--- config.mk ---
export PLATFORM = asap7
export DESIGN_NAME = mem_stage
export DESIGN_NICKNAME = d
export VERILOG_FILES = /design/src/rtl/mem_stage.sv
export SDC_FILE = /design/constraint.sdc
export NUM_CORES = 1
export LEC_CHECK = 0
export BUFFER_PORTS_ARGS = -buffer_cell BUFx2_ASAP7_75t_R
export CAP_MARGIN = 20
export CORE_ASPECT_RATIO = 0.6
export CORE_UTILIZATION = 53
export CORNER = BC
export CTS_CLUSTER_SIZE = 12
export DETAILED_ROUTE_END_ITERATION = 7
export GPL_TIMING_DRIVEN = 0
export PLACE_DENSITY_LB_ADDON = 0.05
export SLEW_MARGIN = 20
export SYNTH_ARGS = -nofsm -noshare
export SYNTH_HDL_FRONTEND = slang
export SYNTH_SLANG_ARGS = --single-unit
--- constraint.sdc ---
# times in ps, capacitances in fF
create_clock -name clk -period 343 [get_ports clk]
set_input_delay 17.15 -clock clk [delete_from_list [all_inputs] [get_ports clk]]
set_output_delay 17.15 -clock clk [all_outputs]
set_load 2 [all_outputs]
--- src/rtl/mem_stage.sv ---
// RV32I MEM stage: issues dmem accesses, aligns store lanes, extends load data, registers MEM/WB.
// Define MEM_STAGE_PERF_EN to build the load/store/stall performance counters.
module mem_stage #(
  parameter int unsigned ADDR_W = 32,
  parameter int unsigned XLEN   = 32
) (
  input  logic              clk,
  input  logic              rst,
  input  logic              ex_valid,
  input  logic              ex_mem_re,
  input  logic              ex_mem_we,
  input  logic [2:0]        ex_funct3,
  input  logic [ADDR_W-1:0] ex_addr,
  input  logic [XLEN-1:0]   ex_wdata,
  input  logic [4:0]        ex_rd,
  input  logic              ex_regf_we,
  input  logic [XLEN-1:0]   ex_res,
  output logic              stall_out,
  output logic [ADDR_W-1:0] dmem_addr,
  output logic [3:0]        dmem_rmask,
  output logic [3:0]        dmem_wmask,
  output logic [XLEN-1:0]   dmem_wdata,
  input  logic [XLEN-1:0]   dmem_rdata,
  input  logic              dmem_resp,
  output logic              wb_valid,
  output logic [4:0]        wb_rd,
  output logic              wb_regf_we,
  output logic [XLEN-1:0]   wb_data,
  output logic              wb_misalign,
  output logic [31:0]       perf_loads,
  output logic [31:0]       perf_stores,
  output logic [31:0]       perf_stall_cyc
);

  typedef enum logic {S_IDLE, S_WAIT} state_e;

  state_e            state_q, state_d;
  logic [2:0]        f3_q, f3_d;
  logic [1:0]        a_q, a_d;
  logic [4:0]        rd_q, rd_d;
  logic              rwe_q, rwe_d;
  logic              load_q, load_d;
  logic [XLEN-1:0]   res_q, res_d;
  logic              wb_valid_q, wb_valid_d;
  logic [4:0]        wb_rd_q, wb_rd_d;
  logic              wb_rwe_q, wb_rwe_d;
  logic [XLEN-1:0]   wb_data_q, wb_data_d;
  logic              wb_mis_q, wb_mis_d;
  logic              stall_c;
  logic [3:0]        rmask_c, wmask_c;

  function automatic logic [3:0] lane_mask(input logic [2:0] f3, input logic [1:0] a);
    case (f3[1:0])
      2'b00:   return 4'b0001 << a;
      2'b01:   return 4'b0011 << a;
      default: return 4'b1111;
    endcase
  endfunction

  function automatic logic is_misaligned(input logic [2:0] f3, input logic [1:0] a);
    case (f3[1:0])
      2'b00:   return 1'b0;
      2'b01:   return a[0];
      default: return a != 2'b00;
    endcase
  endfunction

  logic [1:0]      ex_a;
  logic            ex_is_mem, ex_mis;
  logic [XLEN-1:0] rd_shift, load_val;

  assign ex_a      = ex_addr[1:0];
  assign ex_is_mem = ex_mem_re | ex_mem_we;
  assign ex_mis    = ex_is_mem & is_misaligned(ex_funct3, ex_a);
  assign rd_shift  = dmem_rdata >> {a_q, 3'b000};

  // Load extension from the latched width/sign code
  always_comb begin
    load_val = rd_shift;
    case (f3_q)
      3'b000:  load_val = {{(XLEN-8){rd_shift[7]}}, rd_shift[7:0]};
      3'b001:  load_val = {{(XLEN-16){rd_shift[15]}}, rd_shift[15:0]};
      3'b100:  load_val = {{(XLEN-8){1'b0}}, rd_shift[7:0]};
      3'b101:  load_val = {{(XLEN-16){1'b0}}, rd_shift[15:0]};
      default: load_val = rd_shift;
    endcase
  end

  // Next-state, request and writeback logic
  always_comb begin
    state_d    = state_q;
    f3_d       = f3_q;
    a_d        = a_q;
    rd_d       = rd_q;
    rwe_d      = rwe_q;
    load_d     = load_q;
    res_d      = res_q;
    wb_valid_d = wb_valid_q;
    wb_rd_d    = wb_rd_q;
    wb_rwe_d   = wb_rwe_q;
    wb_data_d  = wb_data_q;
    wb_mis_d   = wb_mis_q;
    stall_c    = 1'b0;
    rmask_c    = 4'b0000;
    wmask_c    = 4'b0000;
    case (state_q)
      S_IDLE: begin
        if (!ex_valid) begin
          wb_valid_d = 1'b0;
        end else if (ex_is_mem && !ex_mis) begin
          rmask_c    = ex_mem_re ? lane_mask(ex_funct3, ex_a) : 4'b0000;
          wmask_c    = (ex_mem_we && !ex_mem_re) ? lane_mask(ex_funct3, ex_a) : 4'b0000;
          stall_c    = 1'b1;
          f3_d       = ex_funct3;
          a_d        = ex_a;
          rd_d       = ex_rd;
          rwe_d      = ex_regf_we;
          load_d     = ex_mem_re;
          res_d      = ex_res;
          wb_valid_d = 1'b0;
          state_d    = S_WAIT;
        end else begin
          wb_valid_d = 1'b1;
          wb_rd_d    = ex_rd;
          wb_rwe_d   = ex_regf_we & ~ex_mis;
          wb_data_d  = ex_res;
          wb_mis_d   = ex_mis;
        end
      end
      S_WAIT: begin
        if (dmem_resp) begin
          wb_valid_d = 1'b1;
          wb_rd_d    = rd_q;
          wb_rwe_d   = rwe_q;
          wb_data_d  = load_q ? load_val : res_q;
          wb_mis_d   = 1'b0;
          state_d    = S_IDLE;
        end else begin
          stall_c    = 1'b1;
          wb_valid_d = 1'b0;
        end
      end
      default: state_d = S_IDLE;
    endcase
  end

  always_ff @(posedge clk) begin
    if (rst) begin
      state_q    <= S_IDLE;
      f3_q       <= 3'b000;
      a_q        <= 2'b00;
      rd_q       <= 5'd0;
      rwe_q      <= 1'b0;
      load_q     <= 1'b0;
      res_q      <= '0;
      wb_valid_q <= 1'b0;
      wb_rd_q    <= 5'd0;
      wb_rwe_q   <= 1'b0;
      wb_data_q  <= '0;
      wb_mis_q   <= 1'b0;
    end else begin
      state_q    <= state_d;
      f3_q       <= f3_d;
      a_q        <= a_d;
      rd_q       <= rd_d;
      rwe_q      <= rwe_d;
      load_q     <= load_d;
      res_q      <= res_d;
      wb_valid_q <= wb_valid_d;
      wb_rd_q    <= wb_rd_d;
      wb_rwe_q   <= wb_rwe_d;
      wb_data_q  <= wb_data_d;
      wb_mis_q   <= wb_mis_d;
    end
  end

  assign stall_out   = stall_c;
  assign dmem_addr   = {ex_addr[ADDR_W-1:2], 2'b00};
  assign dmem_rmask  = rmask_c;
  assign dmem_wmask  = wmask_c;
  assign dmem_wdata  = ex_wdata << {ex_a, 3'b000};
  assign wb_valid    = wb_valid_q;
  assign wb_rd       = wb_rd_q;
  assign wb_regf_we  = wb_rwe_q;
  assign wb_data     = wb_data_q;
  assign wb_misalign = wb_mis_q;

`ifdef MEM_STAGE_PERF_EN
  logic [31:0] loads_q, stores_q, stall_cyc_q;
  logic        resp_done;

  assign resp_done = (state_q == S_WAIT) && dmem_resp;

  always_ff @(posedge clk) begin
    if (rst) begin
      loads_q     <= 32'd0;
      stores_q    <= 32'd0;
      stall_cyc_q <= 32'd0;
    end else begin
      if (resp_done && load_q)  loads_q     <= loads_q + 32'd1;
      if (resp_done && !load_q) stores_q    <= stores_q + 32'd1;
      if (stall_c)              stall_cyc_q <= stall_cyc_q + 32'd1;
    end
  end

  assign perf_loads     = loads_q;
  assign perf_stores    = stores_q;
  assign perf_stall_cyc = stall_cyc_q;
`else
  assign perf_loads     = 32'd0;
  assign perf_stores    = 32'd0;
  assign perf_stall_cyc = 32'd0;
`endif

endmodule

==> results of run 1 <==
-- registers in the layout, summed over array words and instances, names as in the netlist --
name	cells
a_q	2
f3_q	3
load_q	1
rd_q	5
res_q	32
rwe_q	1
state_q	1
wb_data	32
wb_misalign	1
wb_rd	5
wb_regf_we	1
wb_valid	1
-- final timing paths --
check	cells after the start	end	slack (ps)	from
max	7	dmem_rmask[1]	102	state_q$_SDFF_PP0_
min	3	f3_q[2]$_SDFFE_PP0P_	1	ex_funct3[2]
max reg2reg	8	wb_data[29]$_SDFFE_PP0P_	129	state_q$_SDFF_PP0_
min reg2reg	1	wb_data[12]$_SDFFE_PP0P_	44	wb_data[12]$_SDFFE_PP0P_
-- worst max-delay path: stages, from the launching register on --
cell      delay [ps]
DFFHQNx1          44
AND2x2            24
OA21x2            27
NAND2x2           12
BUFx6f            19
INVx1             12
AND3x1            19
BUFx2             16
-- synth_stat cells --
library cell | instances | area, sq um
NOR2x1 | 13 | 1.14
OA211x2 | 55 | 6.42
AND3x1 | 7 | 0.612
AO221x1 | 16 | 2.33
AO22x1 | 9 | 1.18
OAI21x1 | 18 | 2.10
OR3x1 | 10 | 0.875
AO21x2 | 1 | 0.102
AND4x1 | 1 | 0.102
OR4x1 | 7 | 0.714
DFFHQNx1 | 85 | 24.8
OA31x2 | 1 | 0.219
BUFx3 | 7 | 0.612
AOI21x1 | 24 | 2.80
OA22x2 | 1 | 0.146
OA21x2 | 36 | 3.67
OAI22x1 | 1 | 0.146
NAND2x1 | 57 | 4.99
AO32x1 | 3 | 0.350
INVx1 | 72 | 3.15
AND2x2 | 88 | 7.70
BUFx6f | 5 | 0.729
NAND2x2 | 1 | 0.146
AOI221x1 | 15 | 3.06
BUFx2 | 175 | 12.8
AO21x1 | 86 | 7.52
AO222x2 | 1 | 0.175
XOR2x2 | 1 | 0.160
BUFx12f | 1 | 0.262
OR2x2 | 12 | 1.05
AOI22x1 | 1 | 0.146
INVx3 | 1 | 0.0729
BUFx4f | 1 | 0.117
OR5x1 | 1 | 0.117
OA221x2 | 9 | 2.10
NAND3x1 | 1 | 0.160
TIELOx1 | 1 | 0.0437
AOI211x1 | 9 | 1.57
-- cell families after synthesis --
family          count (synthesis)  share of synthesized area, %
compound gates                286                          36.1
xor+xnor                        1                         0.170
other cells                     1                        0.0464
simple gates                  198                          18.7
flops                          85                          26.3
buf+inv                       262                          18.8
-- final cells by class --
class / count / area [sq um] / area share (%)
Multi-Input combinational cell: 485 / 51.8 / 41.6
Sequential cell: 85 / 24.8 / 19.9
Timing Repair Buffer: 299 / 21.8 / 17.5
Buffer: 189 / 14.5 / 11.6
Tie cell: 98 / 4.29 / 3.44
Inverter: 73 / 3.22 / 2.59
Tap cell: 74 / 2.16 / 1.73
Clock inverter: 6 / 1.06 / 0.854
Clock buffer: 10 / 1.04 / 0.831
-- power by group --
part	switching (W)	total, W	internal [W]
logic	0.000233	0.000471	0.000237
registers	0.0000220	0.000442	0.000420
clock network	0.000158	0.000244	0.0000860
total	0.000413	0.00116	0.000743
-- through the flow --
stage / utilization (%) / instances / setup slack, ps
after floorplan: - / 930 / 148
after global placement: 68.1 / 1225 / 131
after detailed placement: 68.1 / 1225 / 130
after CTS: 72.6 / 1318 / 102
after global routing: 72.7 / 1319 / 94.0
final: 72.7 / 1319 / 102
-- metal layers --
layer,track usage [%],routed length [microns]
M2,34.0,1030
M6,0,0
M5,5.38,209
M3,22.9,1060
M4,7.46,511
M7,0,0
==> impl_metrics.tcl, run 1 <==
set metrics [dict create \
    status "finished, final reports clean" \
    hold_viol 0 \
    fillCellCount 957 \
    fin_setup_tns_ps 0 \
    placedInstanceArea_sq_um 117 \
    postCtsHoldBufs 77 \
    initial_core_util_pct 55.0 \
    vias_per_cell 6.74 \
    synth.distinct_cells 38 \
    irDropWorstVdd_mv 3.23 \
    postCtsSetupBuffers 0 \
    drc 0 \
    hold_path_class "input port to flip-flop" \
    via_count 8894 \
    routed_wl_microns 2810 \
    synth_area_sq_um 94.3 \
    synth_cells 833 \
    cts_tree "done" \
    grt_pass1_vias 8517 \
    die_y_microns 12.3 \
    htree_num_levels 3 \
    area_growth_pct 32.1 \
    core_sq_um 172 \
    fin_crit_ps 241 \
    wl_per_cell_microns 2.13 \
    power.density_nw_per_um2 9280 \
    ctsResizeCount 0 \
    clock_latency_ps 50 \
    endpoint_kind "output pin" \
    grt_max_degree 17 \
    grt_first_pass_wirelength_microns 4240 \
    power.total_w 0.00116 \
    gp_congestion 0.595 \
    die_w_microns 19.2 \
    layout_common_cells "BUFx2, TIELOx1, AND2x2, AO21x1, DFFHQNx1" \
    critPathRequiredTime_ps 326 \
    ant_nets 0 \
    nets 1383 \
    critical_path_class "flip-flop to output pin" \
    dr.pass1.iters 4 \
    crit_arrival_ps 224 \
    place_hpwl_microns 2250 \
    drtIter0Drc 131 \
    cts_made_buffers 9 \
    gr-total-overflow 0 \
    dieArea_sq_um 237 \
    cts_root_buf "BUFx4" \
    startpoint_type "flip-flop" \
    num_io_pins 352 \
    cts.sinks 85 \
    period_share_pct 70.3 \
    setup_viol 0 \
    maxSlewHeadroom_pct 80.2 \
    worst_pin_slew_ps 63.3 \
    leakage_nw 75.7 \
    drv_cap 0 \
    hold_slack_ps 1.29 \
    ys_warn_count 1 \
    ys_ff_latch 85 \
    clockBufferDepth 2 \
    drive_above_1_share_pct 57.1 \
    slew_violations 0 \
    clkTransAtPathRegs_ps 22 \
    final_area_sq_um 125 \
    grt.total_usage_pct 14.1 \
    critical_path.max_fanout 10 \
    rows 37 \
    layout_commonest_cell "BUFx2" \
    fin_skew_ps 3.43 \
    ys_seq_area_share_pct 26.3 \
    n_antenna_cell 0 \
    rsz0062_at_grt "false" \
    avgSynthCellArea_sq_um 0.113 \
    fmax_mhz 4150 \
    port_buffers 221 \
]
Note: power is estimated with default switching activity, not from simulation.
==> run 2, diff against run 1 <==
CORE_UTILIZATION = 44   (was 53)
clock period = 200 ps   (was 343 ps; I/O delays follow)
==> impl_metrics.tcl, run 2 (synthesis gave the netlist of run 1 again) <==
set metrics [dict create \
    clock_latency_ps 50 \
    clkTransAtPathRegs_ps 23 \
    layout_commonest_cell "BUFx2" \
    num_io_pins 352 \
    dr.pass1.iters 4 \
    port_buffers 221 \
    cts_made_buffers 9 \
    ant_nets 0 \
    drtIter0Drc 213 \
    core_sq_um 209 \
    drv_cap 0 \
    irDropWorstVdd_mv 7.00 \
    power_frac_comb_pct 38.4 \
    period_share_pct 104 \
    n_antenna_cell 0 \
    placed_cells 1233 \
    slowest_delay_ps 42 \
    fin_crit_ps 207 \
    nets 1408 \
    power.clock.fraction_pct 26.9 \
    critPathSlowestCell "DFFHQNx1" \
    switching_share_pct 32.3 \
    hold_path_class "input port to flip-flop" \
    critical_path_class "flip-flop to flip-flop" \
    gr-total-overflow 0 \
    via_count 9162 \
    gp_congestion 0.598 \
    worst_pin_slew_ps 57.0 \
    reg2reg_slack_ps -7 \
    leakage_nw 79.9 \
    drc 0 \
    final_area_sq_um 128 \
    rows 41 \
    critPathRequiredTime_ps 239 \
    stdcell_count 1352 \
    power.total_w 0.00218 \
    fin_skew_ps 3.34 \
    htree_num_levels 3 \
    violations "setup timing" \
    switchingPower_w 0.000704 \
    rsz0062_at_grt "true" \
    clockBufferDepth 2 \
    die_w_microns 20.9 \
    crit_arrival_ps 247 \
    area_growth_pct 36.1 \
    seqPwrFrac_pct 34.7 \
    vias_per_cell 6.78 \
    initial_core_util_pct 45.2 \
    grt.total_usage_pct 12.6 \
    grt_max_degree 16 \
    place_hpwl_microns 2330 \
    endpoint_kind "flip-flop" \
    cts.sinks 85 \
    routed_wl_microns 2980 \
    intPower_w 0.00148 \
    dieArea_sq_um 279 \
    grt_first_pass_wirelength_microns 4400 \
    grt_pass1_vias 8353 \
    startpoint_type "flip-flop" \
    setup_viol 27 \
    crit_chain "BUFx3 -> OA211x2 -> AO222x2 -> BUFx6f -> OR3x1 -> NAND3x1" \
    cts_tree "done" \
    fmax_mhz 4830 \
    status "finished, violations left" \
    wl_per_cell_microns 2.21 \
    slew_violations 0 \
    placedInstanceArea_sq_um 117 \
    die_y_microns 13.3 \
    power.density_nw_per_um2 17000 \
    setup_slack_ps -7.08 \
    cts_root_buf "BUFx4" \
    critical_path.max_fanout 10 \
    layout_common_cells "BUFx2, TIELOx1, AND2x2, AO21x1, DFFHQNx1" \
    maxSlewHeadroom_pct 82.2 \
    hold_viol 0 \
    drive_above_1_share_pct 58.2 \
]
## run 2: cell types whose count changed in the layout (fill, tap and decap cells not counted), sizes merged
cell	before	now
CKINVDC	2	0
INV	77	76
BUF	498	526
## run 2: metrics by stage
step                      hold WS, ps  setup TNS (ps)  setup WS (ps)  utilization, %
after global placement           32.2            -123          -14.2            56.1
final                            1.30           -52.6          -7.08            61.5
after floorplan                  17.8               0           5.24               -
after CTS                       0.242           -26.3          -7.75            61.4
after global routing            0.109            -190          -11.3            61.5
after detailed placement         32.5            -126          -15.4            56.1
## run 2: power groups by stage
stage | clock (W) | sequential, W | combinational, W
6_report | 0.000587 | 0.000757 | 0.000838
4_1_cts | 0.000587 | 0.000757 | 0.000827
2_1_floorplan | 0 | 0.000778 | 0.000571
3_5_place_dp | 0 | 0.000782 | 0.000768
5_1_grt | 0.000609 | 0.000760 | 0.000872
3_3_place_gp | 0 | 0.000782 | 0.000768
## run 2: routing by layer
metal / vias up / wire length (microns) / GRT usage [%]
M1: 3494 / - / -
M2: 4595 / 1170 / 30.8
M3: 814 / 1140 / 20.3
M4: 257 / 455 / 6.20
M5: 2 / 213 / 5.05
M6: 0 / 3 / 0
M7: - / 0 / 0
## run 2: critical path: cells and delay by family (launching register included)
| family | cells | cell delay, ps |
|---|---|---|
| compound gates | 2 | 73 |
| flops | 1 | 42 |
| buf+inv | 2 | 42 |
| simple gates | 2 | 37 |
## run 2: repair_timing
item / in CTS / in global routing
resized for setup: 24 / 9
pin swaps: 4 / 2
hold buffers: 90 / 0
setup buffers: 13 / 1
endpoints found under the setup margin: 16 / 49
cloned: 1 / 0
hold endpoints to repair: 79 / 0
## run 2: worst paths after layout
path / end / cells past startpoint / startpoint
hold reg to reg: wb_data[10]$_SDFFE_PP0P_ / 1 / wb_data[10]$_SDFFE_PP0P_
hold / removal: wb_data[30]$_SDFFE_PP0P_ / 5 / ex_res[30]
setup / recovery: wb_data[7]$_SDFFE_PP0P_ / 6 / state_q$_SDFF_PP0_
setup reg to reg: wb_data[7]$_SDFFE_PP0P_ / 6 / state_q$_SDFF_PP0_
## run 2: cell type report
class                           instances  area, sq um
Tie cell                               98         4.29
Timing Repair Buffer                  326         24.4
Buffer                                187         14.6
Inverter                               73         3.27
Sequential cell                        85         24.8
Tap cell                               82         2.39
Clock buffer                           13         2.35
Clock inverter                          3        0.306
Multi-Input combinational cell        485         52.0
Fill cell                            1235         80.3
==> run 3, diff against run 2 <==
ABC_AREA = 1   (was not set)
CORE_UTILIZATION = 45   (was 44)
==> impl_metrics.tcl, run 3 <==
set metrics [dict create \
    grt_max_degree 16 \
    worst_pin_slew_ps 57.3 \
    layout_common_cells "BUFx2, OA21x2, INVx1, TIELOx1, OAI21x1" \
    drive_above_1_share_pct 57.2 \
    nets 1528 \
    die_w_microns 21.0 \
    slowest_delay_ps 43 \
    crit_chain "AND2x2 -> INVx2 -> NOR2x2 -> AND3x4 -> OA21x2 -> BUFx3" \
    avgSynthCellArea_sq_um 0.106 \
    routed_wl_microns 2870 \
    clock_latency_ps 51 \
    cts_root_buf "BUFx4" \
    crit_arrival_ps 192 \
    critPathRequiredTime_ps 190 \
    grt_pass1_vias 8702 \
    rsz0062_at_grt "true" \
    synth_cells 914 \
    synth.distinct_cells 23 \
    cts_tree "done" \
    via_count 9261 \
    synth_common_cells "BUFx2, OA21x2, INVx1" \
    power.density_nw_per_um2 15500 \
    irDropWorstVdd_mv 5.78 \
    critPathSlowestCell "DFFHQNx1" \
    htree_num_levels 3 \
    dp_slack_ps -13.2 \
    clkTransAtPathRegs_ps 23 \
    fin_crit_ps 202 \
    grt.total_usage_pct 12.2 \
    fin_skew_ps 4.21 \
    status "finished, violations left" \
    die_y_microns 13.4 \
    synth.most_common_cell "BUFx2" \
    drc 0 \
    ant_nets 0 \
    startpoint_type "flip-flop" \
    drtIter0Drc 108 \
    clockBufferDepth 2 \
    synth_area_sq_um 97.2 \
    dieArea_sq_um 281 \
    hold_path_class "input port to flip-flop" \
    yosys.area.top_type "DFFHQNx1" \
    seq_area_sq_um 24.8 \
    layout_commonest_cell "BUFx2" \
    fillCellCount 1313 \
    place_hpwl_microns 2330 \
    critical_path_class "flip-flop to output pin" \
    drv_cap 0 \
    slew_violations 0 \
    ys_ff_latch 85 \
    dr.pass1.iters 3 \
    core_sq_um 209 \
    period_share_pct 101 \
    critical_path.max_fanout 5 \
    wl_per_cell_microns 1.95 \
    cts_made_buffers 9 \
    area_growth_pct 37.4 \
    violations "setup timing" \
    synthFlopType "DFFHQNx1" \
    ys_seq_area_share_pct 25.5 \
    endpoint_kind "output pin" \
    hold_viol 0 \
    maxSlewHeadroom_pct 82.1 \
    placed_cells 1314 \
    initial_core_util_pct 46.5 \
    fmax_mhz 4950 \
    multi_input_area_sq_um 54.2 \
    ys_warn_count 1 \
    async_reset_ff_share_pct 0 \
    leakage_nw 85.5 \
    cts.sinks 85 \
    n_antenna_cell 0 \
    num_io_pins 352 \
    vias_per_cell 6.29 \
    grt_first_pass_wirelength_microns 4340 \
    hold_slack_ps 2.52 \
    port_buffers 221 \
    fin_setup_tns_ps -3.93 \
    setup_slack_ps -2.07 \
    synth_top_area_share_pct 25.5 \
    gp_congestion 0.591 \
    synth.area.top_cells "DFFHQNx1, OA21x2, BUFx2, OAI21x1, AOI21x1" \
    setup_viol 4 \
    rows 41 \
    stdcell_count 1472 \
    gr-total-overflow 0 \
]
[run 3: changes by cell type in the layout (fill, tap and decap cells not counted), sizes merged, moves of 38 or more]
cell | before | now
AO21 | 87 | 49
AOI21 | 24 | 65
INV | 76 | 116
OA21 | 36 | 133
OA211 | 55 | 7
OAI21 | 18 | 90
[run 3: worst paths after layout]
| check | start | to | slack, ps | cells after the start |
|---|---|---|---|---|
| worst min-delay path | dmem_rdata[22] | wb_data[14]$_SDFFE_PP0P_ | 3 | 6 |
| worst min register to register | wb_data[3]$_SDFFE_PP0P_ | wb_data[3]$_SDFFE_PP0P_ | 43 | 3 |
| worst max-delay path | state_q$_SDFF_PP0_ | dmem_wmask[0] | -2 | 6 |
| worst max register to register | load_q$_SDFFE_PP0P_ | wb_data[29]$_SDFFE_PP0P_ | 3 | 7 |
[run 3: power breakdown]
part / switching (W) / internal [W] / leakage, nW
Clock: 0.000255 / 0.000205 / 1.60
Sequential: 0.0000187 / 0.000718 / 13.8
Combinational: 0.000463 / 0.000412 / 70.2
Total: 0.000736 / 0.00133 / 85.5
[run 3: area by class of cell]
class	instances	share of cell area [%]
clock inverter	5	0.360
tie	98	3.21
buffer	188	10.6
timing repair buffer	363	20.1
clock buffer	11	1.10
sequential	85	18.6
tap	82	1.79
multi-input combinational	529	40.6
inverter	111	3.69
[run 3: critical path, delay by kind of cell, from the launching register on]
kind | cells | cell delay [ps]
AO/OA/AOI/OAI | 1 | 17
buffers and inverters | 2 | 20
flip-flops | 1 | 43
AND/OR/NAND/NOR | 3 | 59
[run 3: logic make-up (layout without fill, tap and decap cells)]
logic type	Yosys count	after routing	share of synthesized area (%)
flops	85	85	25.5
simple gates	173	173	15.7
buf+inv	299	678	19.3
other cells	1	98	0.0450
compound gates	356	356	39.5
[run 3: metrics by stage]
step | total power [W] | area (sq um) | utilization (%)
after CTS | 0.00207 | 133 | 63.6
after global placement | 0.00155 | 120 | 57.3
final | 0.00207 | 134 | 63.8
after detailed placement | 0.00155 | 120 | 57.3
after floorplan | 0.00136 | 101 | -
after global routing | 0.00214 | 134 | 63.8
[run 3: what timing repair did]
item,in CTS,in global routing
pin swaps,3,3
setup buffers,7,0
hold buffers,133,2
endpoints found under the setup margin,40,48
gates resized for setup,28,13
endpoints found under the hold margin,81,2
[run 3: per-layer routing]
metal	vias up	wire length [microns]	global-route usage, %
M6	0	0	0
M2	4632	1160	29.6
M7	-	0	0
M1	3680	-	-
M5	0	159	3.84
M3	735	1080	19.8
M4	214	461	7.18
